===== src/rtl/seq_multiplier.sv =====
// seq_multiplier: shift-and-add WIDTH x WIDTH -> 2*WIDTH multiplier with start/busy/done handshake; optional signed mode via SEQ_MUL_SIGNED_EN
module seq_multiplier #(
  parameter int WIDTH = 8,
  parameter int CNT_W = $clog2(WIDTH + 1)
) (
  input  logic               clk,
  input  logic               rst,
  input  logic               start,
  input  logic [WIDTH-1:0]   a,
  input  logic [WIDTH-1:0]   b,
`ifdef SEQ_MUL_SIGNED_EN
  input  logic               sgn,
`endif
  output logic               busy,
  output logic               done,
  output logic [2*WIDTH-1:0] product
);
  typedef enum logic [1:0] {IDLE, RUN, DONE} state_t;
  state_t state;
  logic [2*WIDTH-1:0] acc, acc_nxt, result;
  logic [WIDTH-1:0] mcand, a_mag, b_mag;
  logic [CNT_W-1:0] count;
  logic [WIDTH:0] sum;
  logic neg, neg_in;
  // one iteration: conditional add into the upper half, then shift right with the carry
  always_comb begin
    sum = {1'b0, acc[2*WIDTH-1:WIDTH]} + {1'b0, acc[0] ? mcand : '0};
    acc_nxt = {sum, acc[WIDTH-1:1]};
    result = neg ? -acc_nxt : acc_nxt;
  end
`ifdef SEQ_MUL_SIGNED_EN
  // signed operands are reduced to WIDTH-bit magnitudes; -2^(W-1) maps to 2^(W-1)
  always_comb begin
    neg_in = sgn & (a[WIDTH-1] ^ b[WIDTH-1]);
    a_mag = (sgn && a[WIDTH-1]) ? -a : a;
    b_mag = (sgn && b[WIDTH-1]) ? -b : b;
  end
`else
  // unsigned only: operands pass straight through
  always_comb begin
    neg_in = 1'b0;
    a_mag = a;
    b_mag = b;
  end
`endif
  // control FSM and datapath registers; a start in DONE chains straight into RUN
  always_ff @(posedge clk or posedge rst) begin
    if (rst) begin
      state <= IDLE;
      acc <= '0;
      mcand <= '0;
      count <= '0;
      neg <= 1'b0;
      busy <= 1'b0;
      done <= 1'b0;
      product <= '0;
    end else if (start && state != RUN) begin
      state <= RUN;
      mcand <= a_mag;
      acc <= {{WIDTH{1'b0}}, b_mag};
      count <= CNT_W'(WIDTH);
      neg <= neg_in;
      busy <= 1'b1;
      done <= 1'b0;
    end else if (state == RUN) begin
      acc <= acc_nxt;
      count <= count - 1'b1;
      if (count == CNT_W'(1)) begin
        state <= DONE;
        product <= result;
        busy <= 1'b0;
        done <= 1'b1;
      end
    end else begin
      state <= IDLE;
      done <= 1'b0;
    end
  end
endmodule


===== config.mk =====
export PLATFORM = asap7
export DESIGN_NAME = seq_multiplier
export DESIGN_NICKNAME = d
export VERILOG_FILES = /design/src/rtl/seq_multiplier.sv
export SDC_FILE = /design/constraint.sdc
export NUM_CORES = 1
export LEC_CHECK = 0
export BUFFER_PORTS_ARGS = -buffer_cell BUFx2_ASAP7_75t_R
export CAP_MARGIN = 20
export CORE_UTILIZATION = 40
export CORNER = BC
export CTS_CLUSTER_DIAMETER = 50
export DETAILED_ROUTE_END_ITERATION = 8
export MAX_ROUTING_LAYER = M5
export PLACE_DENSITY = 0.7
export SLEW_MARGIN = 20
export SYNTH_ARGS = -nofsm -noshare
export SYNTH_HDL_FRONTEND = slang
export SYNTH_SLANG_ARGS = --single-unit

===== constraint.sdc =====
# times in ps, capacitances in fF
create_clock -name clk -period 290 [get_ports clk]
set_input_delay 58 -clock clk [delete_from_list [all_inputs] [get_ports clk]]
set_output_delay 58 -clock clk [all_outputs]
set_load 2 [all_outputs]

==> results.yml, run 1 <==
sta:
  hold_viol_final: 0
  tightest_slew_ps: 113
  drv_slew: 0
  max_freq_ghz: 3.93
  rsz0062_at_grt: "false"
  period_share: 0.877
  fin_crit_ps: 254
  timing.setup.tns_ps: 0
  skew_ps: 5.08
  slew-limit-headroom: 0.647
  finalWorstSetupSlack_ps: 35.5
  setup_violations: 0
power_and_ir_drop:
  total_power_mw: 1.83
  leakage_nw: 22.9
  p_switching_mw: 0.748
  clkPwrFrac: 0.066
  p_int_mw: 1.09
  ir_drop_uv: 8160
  seq_power_share: 0.326
  power_density_nw_per_um2: 39500
  switching_share: 0.407
  p_comb_frac: 0.608
global_routing:
  grt_max_degree: 48
  track_usage: 0.0828
  grt_pass1_wl_um: 1220
  first_global_vias: 2581
  grt.overflow.total: 0
logic_synthesis:
  syn_area_um2: 40.1
  synth.avg_cell_area_um2: 0.144
  yosys_warnings: 1
  synth_top_area_frac: 0.445
  synth-simple-area-share: 0.164
  synth-xor-area-share: 0.0520
  synthAdderAreaFrac: 0.0116
  synth_compound_area_frac: 0.252
  synth.distinct_cells: 33
  synth_comb_area_leader: "compound AO/OA/AOI/OAI gates"
  ys_ff_latch: 47
  ys_seq_area_frac: 0.445
  synth_top_cell_by_area: "DFFASRHQNx1"
  synth_area_leaders: "DFFASRHQNx1, OA21x2, NAND2x1"
  netlist_instances: 279
worst_setup_path:
  critPathCaptureType: "register"
  worst_setup_path_start_kind: "register"
  cp_data_required_time_ps: 332
  crit_type: "reg2reg"
  cp_max_fo: 5
  arrival_ps: 297
drt:
  vias: 2670
  m3_length_um: 345
  drtAntennaViolNets: 0
  wl_um: 722
  drt-wirelength-per-cell_um: 1.69
  via_per_inst: 6.24
  wl_m2_um: 310
  drc_errors: 0
  m4_length_um: 38
  first_pass_iters: 3
  drt_iter0_markers: 69
clock_network:
  cts_sinks: 47
  cts_tree: "built"
  cts-root-buf: "BUFx2"
  clk_latency_ps: 44
  cts_buffers: 5
  cts_setup_buffers: 0
  h-tree-depth: 2
  cts-resized-gates: 0
  cts_max_path_buffers: 2
  holdBufCountCts: 0
  clk_pin_slew_ps: 34
final_layout:
  fin_nets: 375
  postLayoutCellArea_um2: 46.5
  area_growth_pct: 16.0
  drive_gt1_frac: 0.365
  diodes: 0
  fill_cells: 526
  layout.cells.non_filler: 428
job:
  drv_cap: 0
die:
  io-pin-count: 37
  die_w_um: 12.0
  start_util: 0.415
  placementRows: 36
  die-area_um2: 144
  core_area_um2: 96.6
  die_h_um: 12.0
placed_design:
  place_inst: 420
  globalplace.congestion: 0.571
  io_buffers: 36
  dp_worst_setup_slack_ps: 39.9
  place_area_um2: 45.9
  dp_hpwl_um: 526
hold_path:
  hold_class: "in2reg"
outcome:
  status: "complete, no violations"
## Yosys cell counts
master and n:
AO21x1 13, MAJx2 2, OA21x2 31, NOR2x2 1
OAI22x1 1, OR4x1 3, FAx1 1, AOI21x1 10
TIEHIx1 1, BUFx2 16, AO31x2 1, OA33x2 1
AND4x1 3, NAND2x1 28, XOR2x2 2, INVx1 34
DFFASRHQNx1 47, AND2x2 8, BUFx3 2, AOI22x1 1
OAI21x1 12, OR3x1 7, NOR2x1 10, XNOR2x2 11
OR5x1 2, OA211x2 13, OA22x2 1, OA31x2 2
AND3x1 4, BUFx6f 1, AO221x1 2, OR2x2 7
AOI211x1 1
## layout by cell type (no fill, tap or decap), types with 11 or more instances in the layout
master and instances:
AO21x1 13, BUFx2 41, DFFASRHQNx1 47, INVx1 34
NAND2x1 28, OA211x2 13, OA21x2 31, OAI21x1 12
TIEHIx1 47, XNOR2x2 11
## kinds of logic (layout without fill, tap and decap cells)
logic type	after synthesis	in the layout
AO/OA/AOI/OAI	89	89
AND/OR/NAND/NOR	73	73
buffers and inverters	53	84
flip-flops	47	47
XOR/XNOR	13	13
adder cells (fa/ha/maj)	3	3
other	1	47
## metrics by stage
step            util  hold slack (ps)
4_1_cts        0.481             25.2
3_3_place_gp   0.475             40.0
6_report       0.481             25.9
3_5_place_dp   0.475             40.7
5_1_grt        0.481             23.0
2_1_floorplan      -             38.2
## cell type report
class / instances / area, um^2 / area share
timing repair buffer: 42 / 3.15 / 0.0677
sequential: 47 / 17.8 / 0.383
tie: 47 / 2.06 / 0.0442
tap: 72 / 2.10 / 0.0452
inverter: 34 / 1.49 / 0.0320
clock buffer: 5 / 0.365 / 0.00784
multi-input combinational: 178 / 19.2 / 0.414
clock inverter: 3 / 0.277 / 0.00596
## final timing paths
check	startpoint	endpoint	slack (ps)	cells after the start
worst max-delay path	acc[8]$_DFFE_PP0P_	product[13]$_DFFE_PP0P_	36	7
worst min-delay path	a[7]	mcand[7]$_DFFE_PP0P_	26	2
worst max register to register	acc[8]$_DFFE_PP0P_	product[13]$_DFFE_PP0P_	36	7
worst min register to register	acc[4]$_DFFE_PP0P_	acc[3]$_DFFE_PP0P_	38	1
max in group asynchronous	rst	acc[10]$_DFFE_PP0P_	219	3
min in group asynchronous	rst	product[2]$_DFFE_PP0P_	37	3
## layer usage
layer,vias to the layer above,GRT usage,share of wire
M1,1032,-,-
M2,1501,0.156,0.43
M3,113,0.121,0.48
M4,24,0.0128,0.053
M5,0,0.0227,0.039
M6,0,-,0
M7,-,-,0
## worst max-delay path, stage by stage (launching register included)
cell         delay, ps
DFFASRHQNx1         60
OR3x1               22
FAx1                28
OA211x2             32
OR5x1               37
OA21x2              21
OR4x1               26
OA211x2             27
## registers in the layout (all words and copies together), names as in the netlist
name / flops
mcand: 8
count: 4
state: 2
busy: 1
product: 16
acc: 16
## power groups by stage
stage / Sequential [mW] / Combinational, mW / Clock, mW
after global routing: 0.608 / 1.17 / 0.131
after CTS: 0.598 / 1.12 / 0.124
final: 0.598 / 1.12 / 0.121
after global placement: 0.604 / 1.10 / 0
after detailed placement: 0.606 / 1.12 / 0
after floorplan: 0.548 / 1.05 / 0
(Power assumes the default switching activity.)
==> inputs of run 2 (changes only) <==
- CORE_UTILIZATION: 40 -> 45
- PLACE_DENSITY: 0.7 -> 0.76
==> run 2 against run 1 <==
Net effect:
- maximum frequency shrank 0.74%
- largest cell class unchanged
- clock skew fell by 0.80 ps
- clock power up 20%
- non-clock buffer count rose by 1
- core utilization grew 6.0 points
- cell area grew 0.38%
==> results.yml, run 2 (synthesis gave the netlist of run 1 again) <==
global_routing:
  grt_max_degree: 48
  grt.overflow.total: 0
  first_global_vias: 2534
  grt_pass1_wl_um: 1160
  track_usage: 0.0860
final_layout:
  final_util: 0.541
  fin_nets: 376
  reg_top3: "acc x16, product x16, mcand x8"
  final_cell_mix: "DFFASRHQNx1, TIEHIx1, BUFx2, INVx1, OA21x2"
  diodes: 0
  postLayoutCellArea_um2: 46.7
  drive_gt1_frac: 0.367
  area_growth_pct: 16.4
power_and_ir_drop:
  p_comb_frac: 0.602
  switching_share: 0.397
  clkPwrFrac: 0.078
  total_power_mw: 1.86
  power_density_nw_per_um2: 39900
  p_switching_mw: 0.738
  ir_drop_uv: 10000
  p_int_mw: 1.12
  seq_power_share: 0.320
  leakage_nw: 23.2
sta:
  rsz0062_at_grt: "false"
  finalWorstSetupSlack_ps: 33.6
  setup_violations: 0
  drv_slew: 0
  slew-limit-headroom: 0.650
  timing.setup.tns_ps: 0
  fin_crit_ps: 256
  skew_ps: 4.28
  max_freq_ghz: 3.90
  hold_viol_final: 0
  tightest_slew_ps: 112
  period_share: 0.884
worst_setup_path:
  arrival_ps: 296
  cp_max_fo: 5
  crit_top_cell: "OA211x2"
  cp_data_required_time_ps: 329
  critical_path.top_delay_family: "simple AND/OR/NAND/NOR gates"
  max_stage_delay_ps: 59
  critPathBufInv: 0
  cp_slowest_cell: "DFFASRHQNx1"
  crit_type: "reg2reg"
  crit_chain: "OR3x1 -> FAx1 -> OA211x2 -> OR5x1 -> OA21x2 -> OR4x1 -> OA211x2"
  critPathCaptureType: "register"
  worst_setup_path_start_kind: "register"
placed_design:
  place_area_um2: 45.8
  globalplace.congestion: 0.602
  io_buffers: 36
  dp_hpwl_um: 510
  dp_worst_setup_slack_ps: 38.8
clock_network:
  cts-root-buf: "BUFx2"
  cts-resized-gates: 0
  cts_tree: "built"
  clk_pin_slew_ps: 32
  h-tree-depth: 2
  cts_sinks: 47
  holdBufCountCts: 0
  cts_setup_buffers: 0
  clk_latency_ps: 42
  cts_max_path_buffers: 2
  cts_buffers: 5
die:
  core_area_um2: 86.3
  die_w_um: 11.4
  placementRows: 34
  io-pin-count: 37
  start_util: 0.465
  die-area_um2: 131
  die_h_um: 11.4
drt:
  via_per_inst: 6.26
  wl_um: 693
  drt-wirelength-per-cell_um: 1.63
  drt_iter0_markers: 70
  first_pass_iters: 3
  drtAntennaViolNets: 0
  vias: 2661
  drc_errors: 0
job:
  drv_cap: 0
hold_path:
  hold_class: "in2reg"
outcome:
  status: "complete, no violations"
==> run 2: routing by layer <==
layer / GRT usage / vias up / routed length [um]
M2: 0.158 / 1472 / 282
M5: 0.0215 / 0 / 24
M3: 0.130 / 130 / 338
M7: - / - / 0
M4: 0.0141 / 25 / 47
M1: - / 1034 / -
M6: - / 0 / 0
==> run 2: worst paths after layout <==
path                               startpoint                 endpoint  slack (ps)  depth (start not counted)
setup / recovery           acc[8]$_DFFE_PP0P_  product[13]$_DFFE_PP0P_          34                          7
hold / removal                           a[7]     mcand[7]$_DFFE_PP0P_          27                          2
setup reg to reg           acc[8]$_DFFE_PP0P_  product[13]$_DFFE_PP0P_          34                          7
hold reg to reg              busy$_DFFE_PP0P_         busy$_DFFE_PP0P_          40                          1
max in group asynchronous                 rst     mcand[4]$_DFFE_PP0P_         217                          3
min in group asynchronous                 rst   product[4]$_DFFE_PP0P_          40                          3
==> run 2: area by class of cell <==
class | instances | area, um^2
sequential | 47 | 17.8
fill | 474 | 39.6
timing repair buffer | 43 | 3.24
clock inverter | 1 | 0.0729
multi-input combinational | 178 | 19.2
tie | 47 | 2.06
clock buffer | 7 | 0.773
inverter | 34 | 1.49
tap | 68 | 1.98
==> run 2: metrics by stage <==
| stage | instances | hold slack [ps] |
|---|---|---|
| 2_1_floorplan | 325 | 38.2 |
| 3_3_place_gp | 417 | 40.2 |
| 3_5_place_dp | 417 | 39.8 |
| 4_1_cts | 425 | 26.5 |
| 5_1_grt | 425 | 24.7 |
| 6_report | 425 | 26.8 |
==> run 2: power groups by stage <==
stage / logic, mW / clock network (mW) / registers [mW]
floorplan: 1.05 / 0 / 0.548
global placement: 1.11 / 0 / 0.601
detailed placement: 1.12 / 0 / 0.602
CTS: 1.12 / 0.147 / 0.595
global route: 1.17 / 0.153 / 0.605
finish: 1.12 / 0.145 / 0.595
==> inputs of run 3 (changes only) <==
- ABC_AREA: default -> 1
==> run 3 against run 2 <==
Net effect:
- sequential power shrank 19%
- clock skew is 0.057 ps higher
- worst hold slack lost 2.1 ps
- register-to-register slack improved by 37 ps
- core utilization up 0.64 points
- via count down 11%
- count of clock-buffer cells in the layout is 1 lower
- combinational power fell by 32%
- maximum frequency is 17% higher
- largest power group unchanged
- highest routed layer unchanged
==> results.yml, run 3 <==
logic_synthesis:
  synth_area_leaders: "DFFASRHQNx1, AO21x1, NOR2x1"
  synthTopCellsByCount: "INVx1, DFFASRHQNx1, AO21x1"
  async_reset_ff_frac: 1.00
  synth.avg_cell_area_um2: 0.144
  ys_ff_latch: 47
  synth_top_area_frac: 0.475
  synth_top_cell_by_area: "DFFASRHQNx1"
  syn_area_um2: 37.5
  synth.distinct_cells: 29
  netlist_instances: 261
  yosys_warnings: 1
  synth.most_common_cell: "INVx1"
  ys.flop_type: "DFFASRHQNx1"
  ys_seq_area_frac: 0.475
final_layout:
  postLayoutCellArea_um2: 44.3
  drive_gt1_frac: 0.211
  area_growth_pct: 18.0
  layout_commonest_cell: "INVx1"
  reg_top3: "acc x16, product x16, mcand x8"
  final_cell_mix: "INVx1, DFFASRHQNx1, TIEHIx1, BUFx2, AO21x1"
  fin_nets: 365
  diodes: 0
drt:
  first_pass_iters: 3
  vias: 2371
  drt_iter0_markers: 55
  via_per_inst: 5.75
  drtAntennaViolNets: 0
  wl_um: 599
  drt-wirelength-per-cell_um: 1.45
  drc_errors: 0
worst_setup_path:
  reg2regPathDepth: 9
  arrival_ps: 247
  cp_max_fo: 10
  r2r-end: "acc[11]$_DFFE_PP0P_"
  worstSetupStartpoint: "acc[0]$_DFFE_PP0P_"
  cp_data_required_time_ps: 317
  r2r_slack_ps: 71
  crit_type: "reg2reg"
  critPathCaptureType: "register"
  crit_path_end: "acc[11]$_DFFE_PP0P_"
  worst_setup_path_start_kind: "register"
  reg2reg_from: "acc[0]$_DFFE_PP0P_"
placed_design:
  dp_hpwl_um: 482
  place_area_um2: 43.5
  io_buffers: 36
  globalplace.congestion: 0.565
outcome:
  status: "complete, no violations"
sta:
  tightest_slew_ps: 114
  drv_slew: 0
  skew_ps: 4.34
  max_freq_ghz: 4.56
  period_share: 0.757
  rsz0062_at_grt: "false"
  hold_viol_final: 0
  slew-limit-headroom: 0.645
  fin_crit_ps: 219
  timing.setup.tns_ps: 0
  setup_violations: 0
clock_network:
  cts_sinks: 47
  clk_pin_slew_ps: 35
  holdBufCountCts: 0
  clk_latency_ps: 42
  cts-root-buf: "BUFx2"
  cts_buffers: 5
  cts_max_path_buffers: 2
  cts_tree: "built"
  cts-resized-gates: 0
  h-tree-depth: 2
  cts_setup_buffers: 0
die:
  die_w_um: 11.1
  die-area_um2: 124
  start_util: 0.464
  io-pin-count: 37
  placementRows: 33
  die_h_um: 11.1
  core_area_um2: 80.8
power_and_ir_drop:
  leakage_nw: 19.8
  ir_drop_uv: 5130
  power_density_nw_per_um2: 30800
  total_power_mw: 1.36
global_routing:
  grt_pass1_wl_um: 1050
  first_global_vias: 2368
  grt.overflow.total: 0
  grt_max_degree: 48
  track_usage: 0.0852
job:
  drv_cap: 0
hold_path:
  hold_class: "in2reg"
==> run 3: cell type report <==
type | instances | area, um^2
fill | 451 | 36.6
sequential | 47 | 17.8
multi-input combinational | 155 | 16.6
timing repair buffer | 39 | 2.89
inverter | 50 | 2.22
tie | 47 | 2.06
tap | 66 | 1.92
clock buffer | 6 | 0.539
clock inverter | 2 | 0.175
==> run 3: worst min path at each step <==
stage,to,slack [ps],start,depth (start not counted)
floorplan,acc[10]$_DFFE_PP0P_,43,acc[10]$_DFFE_PP0P_,1
global placement,acc[11]$_DFFE_PP0P_,46,acc[11]$_DFFE_PP0P_,1
detailed placement,acc[11]$_DFFE_PP0P_,46,acc[11]$_DFFE_PP0P_,1
CTS,mcand[0]$_DFFE_PP0P_,24,a[0],2
global route,mcand[2]$_DFFE_PP0P_,22,a[2],2
finish,acc[2]$_DFFE_PP0P_,25,b[2],2
==> run 3: per-stage QoR <==
| stage | utilization | worst slack (ps) | cells | hold WS (ps) |
|---|---|---|---|---|
| floorplan | - | 90.3 | 307 | 42.8 |
| global placement | 0.539 | 78.4 | 404 | 46.2 |
| detailed placement | 0.539 | 75.4 | 404 | 46.0 |
| CTS | 0.547 | 69.7 | 412 | 24.1 |
| global route | 0.547 | 62.8 | 412 | 21.6 |
| finish | 0.547 | 70.5 | 412 | 24.7 |
==> run 3: power by group <==
part           internal [mW]  switching, mW  leakage [nW]  total (mW)
clock network         0.0443         0.0821         0.500       0.126
logic                  0.329          0.429          14.0       0.758
registers              0.402         0.0778          5.33       0.480
==> run 3: kinds of logic after synthesis <==
| group | Yosys count | share of synthesized area |
|---|---|---|
| AO/OA/AOI/OAI | 71 | 0.198 |
| AND/OR/NAND/NOR | 70 | 0.183 |
| buffers and inverters | 58 | 0.0805 |
| flip-flops | 47 | 0.475 |
| XOR/XNOR | 13 | 0.0571 |
| adder cells (fa/ha/maj) | 1 | 0.00544 |
| other | 1 | 0.00117 |
==> run 3: critical path: stages (launching register included) <==
cell and delay [ps]:
DFFASRHQNx1 44, BUFx3 29, NOR2x2 18, NAND2x2 14, FAx1 20, INVx1 12, NOR2x1 13, AO21x1 22
XOR2x2 24, OAI22x1 9
==> run 3: metal layers <==
layer	global-route usage	routed length (um)
M2	0.151	230
M3	0.130	294
M4	0.0150	47
M5	0.0241	26
M6	-	0
M7	-	0
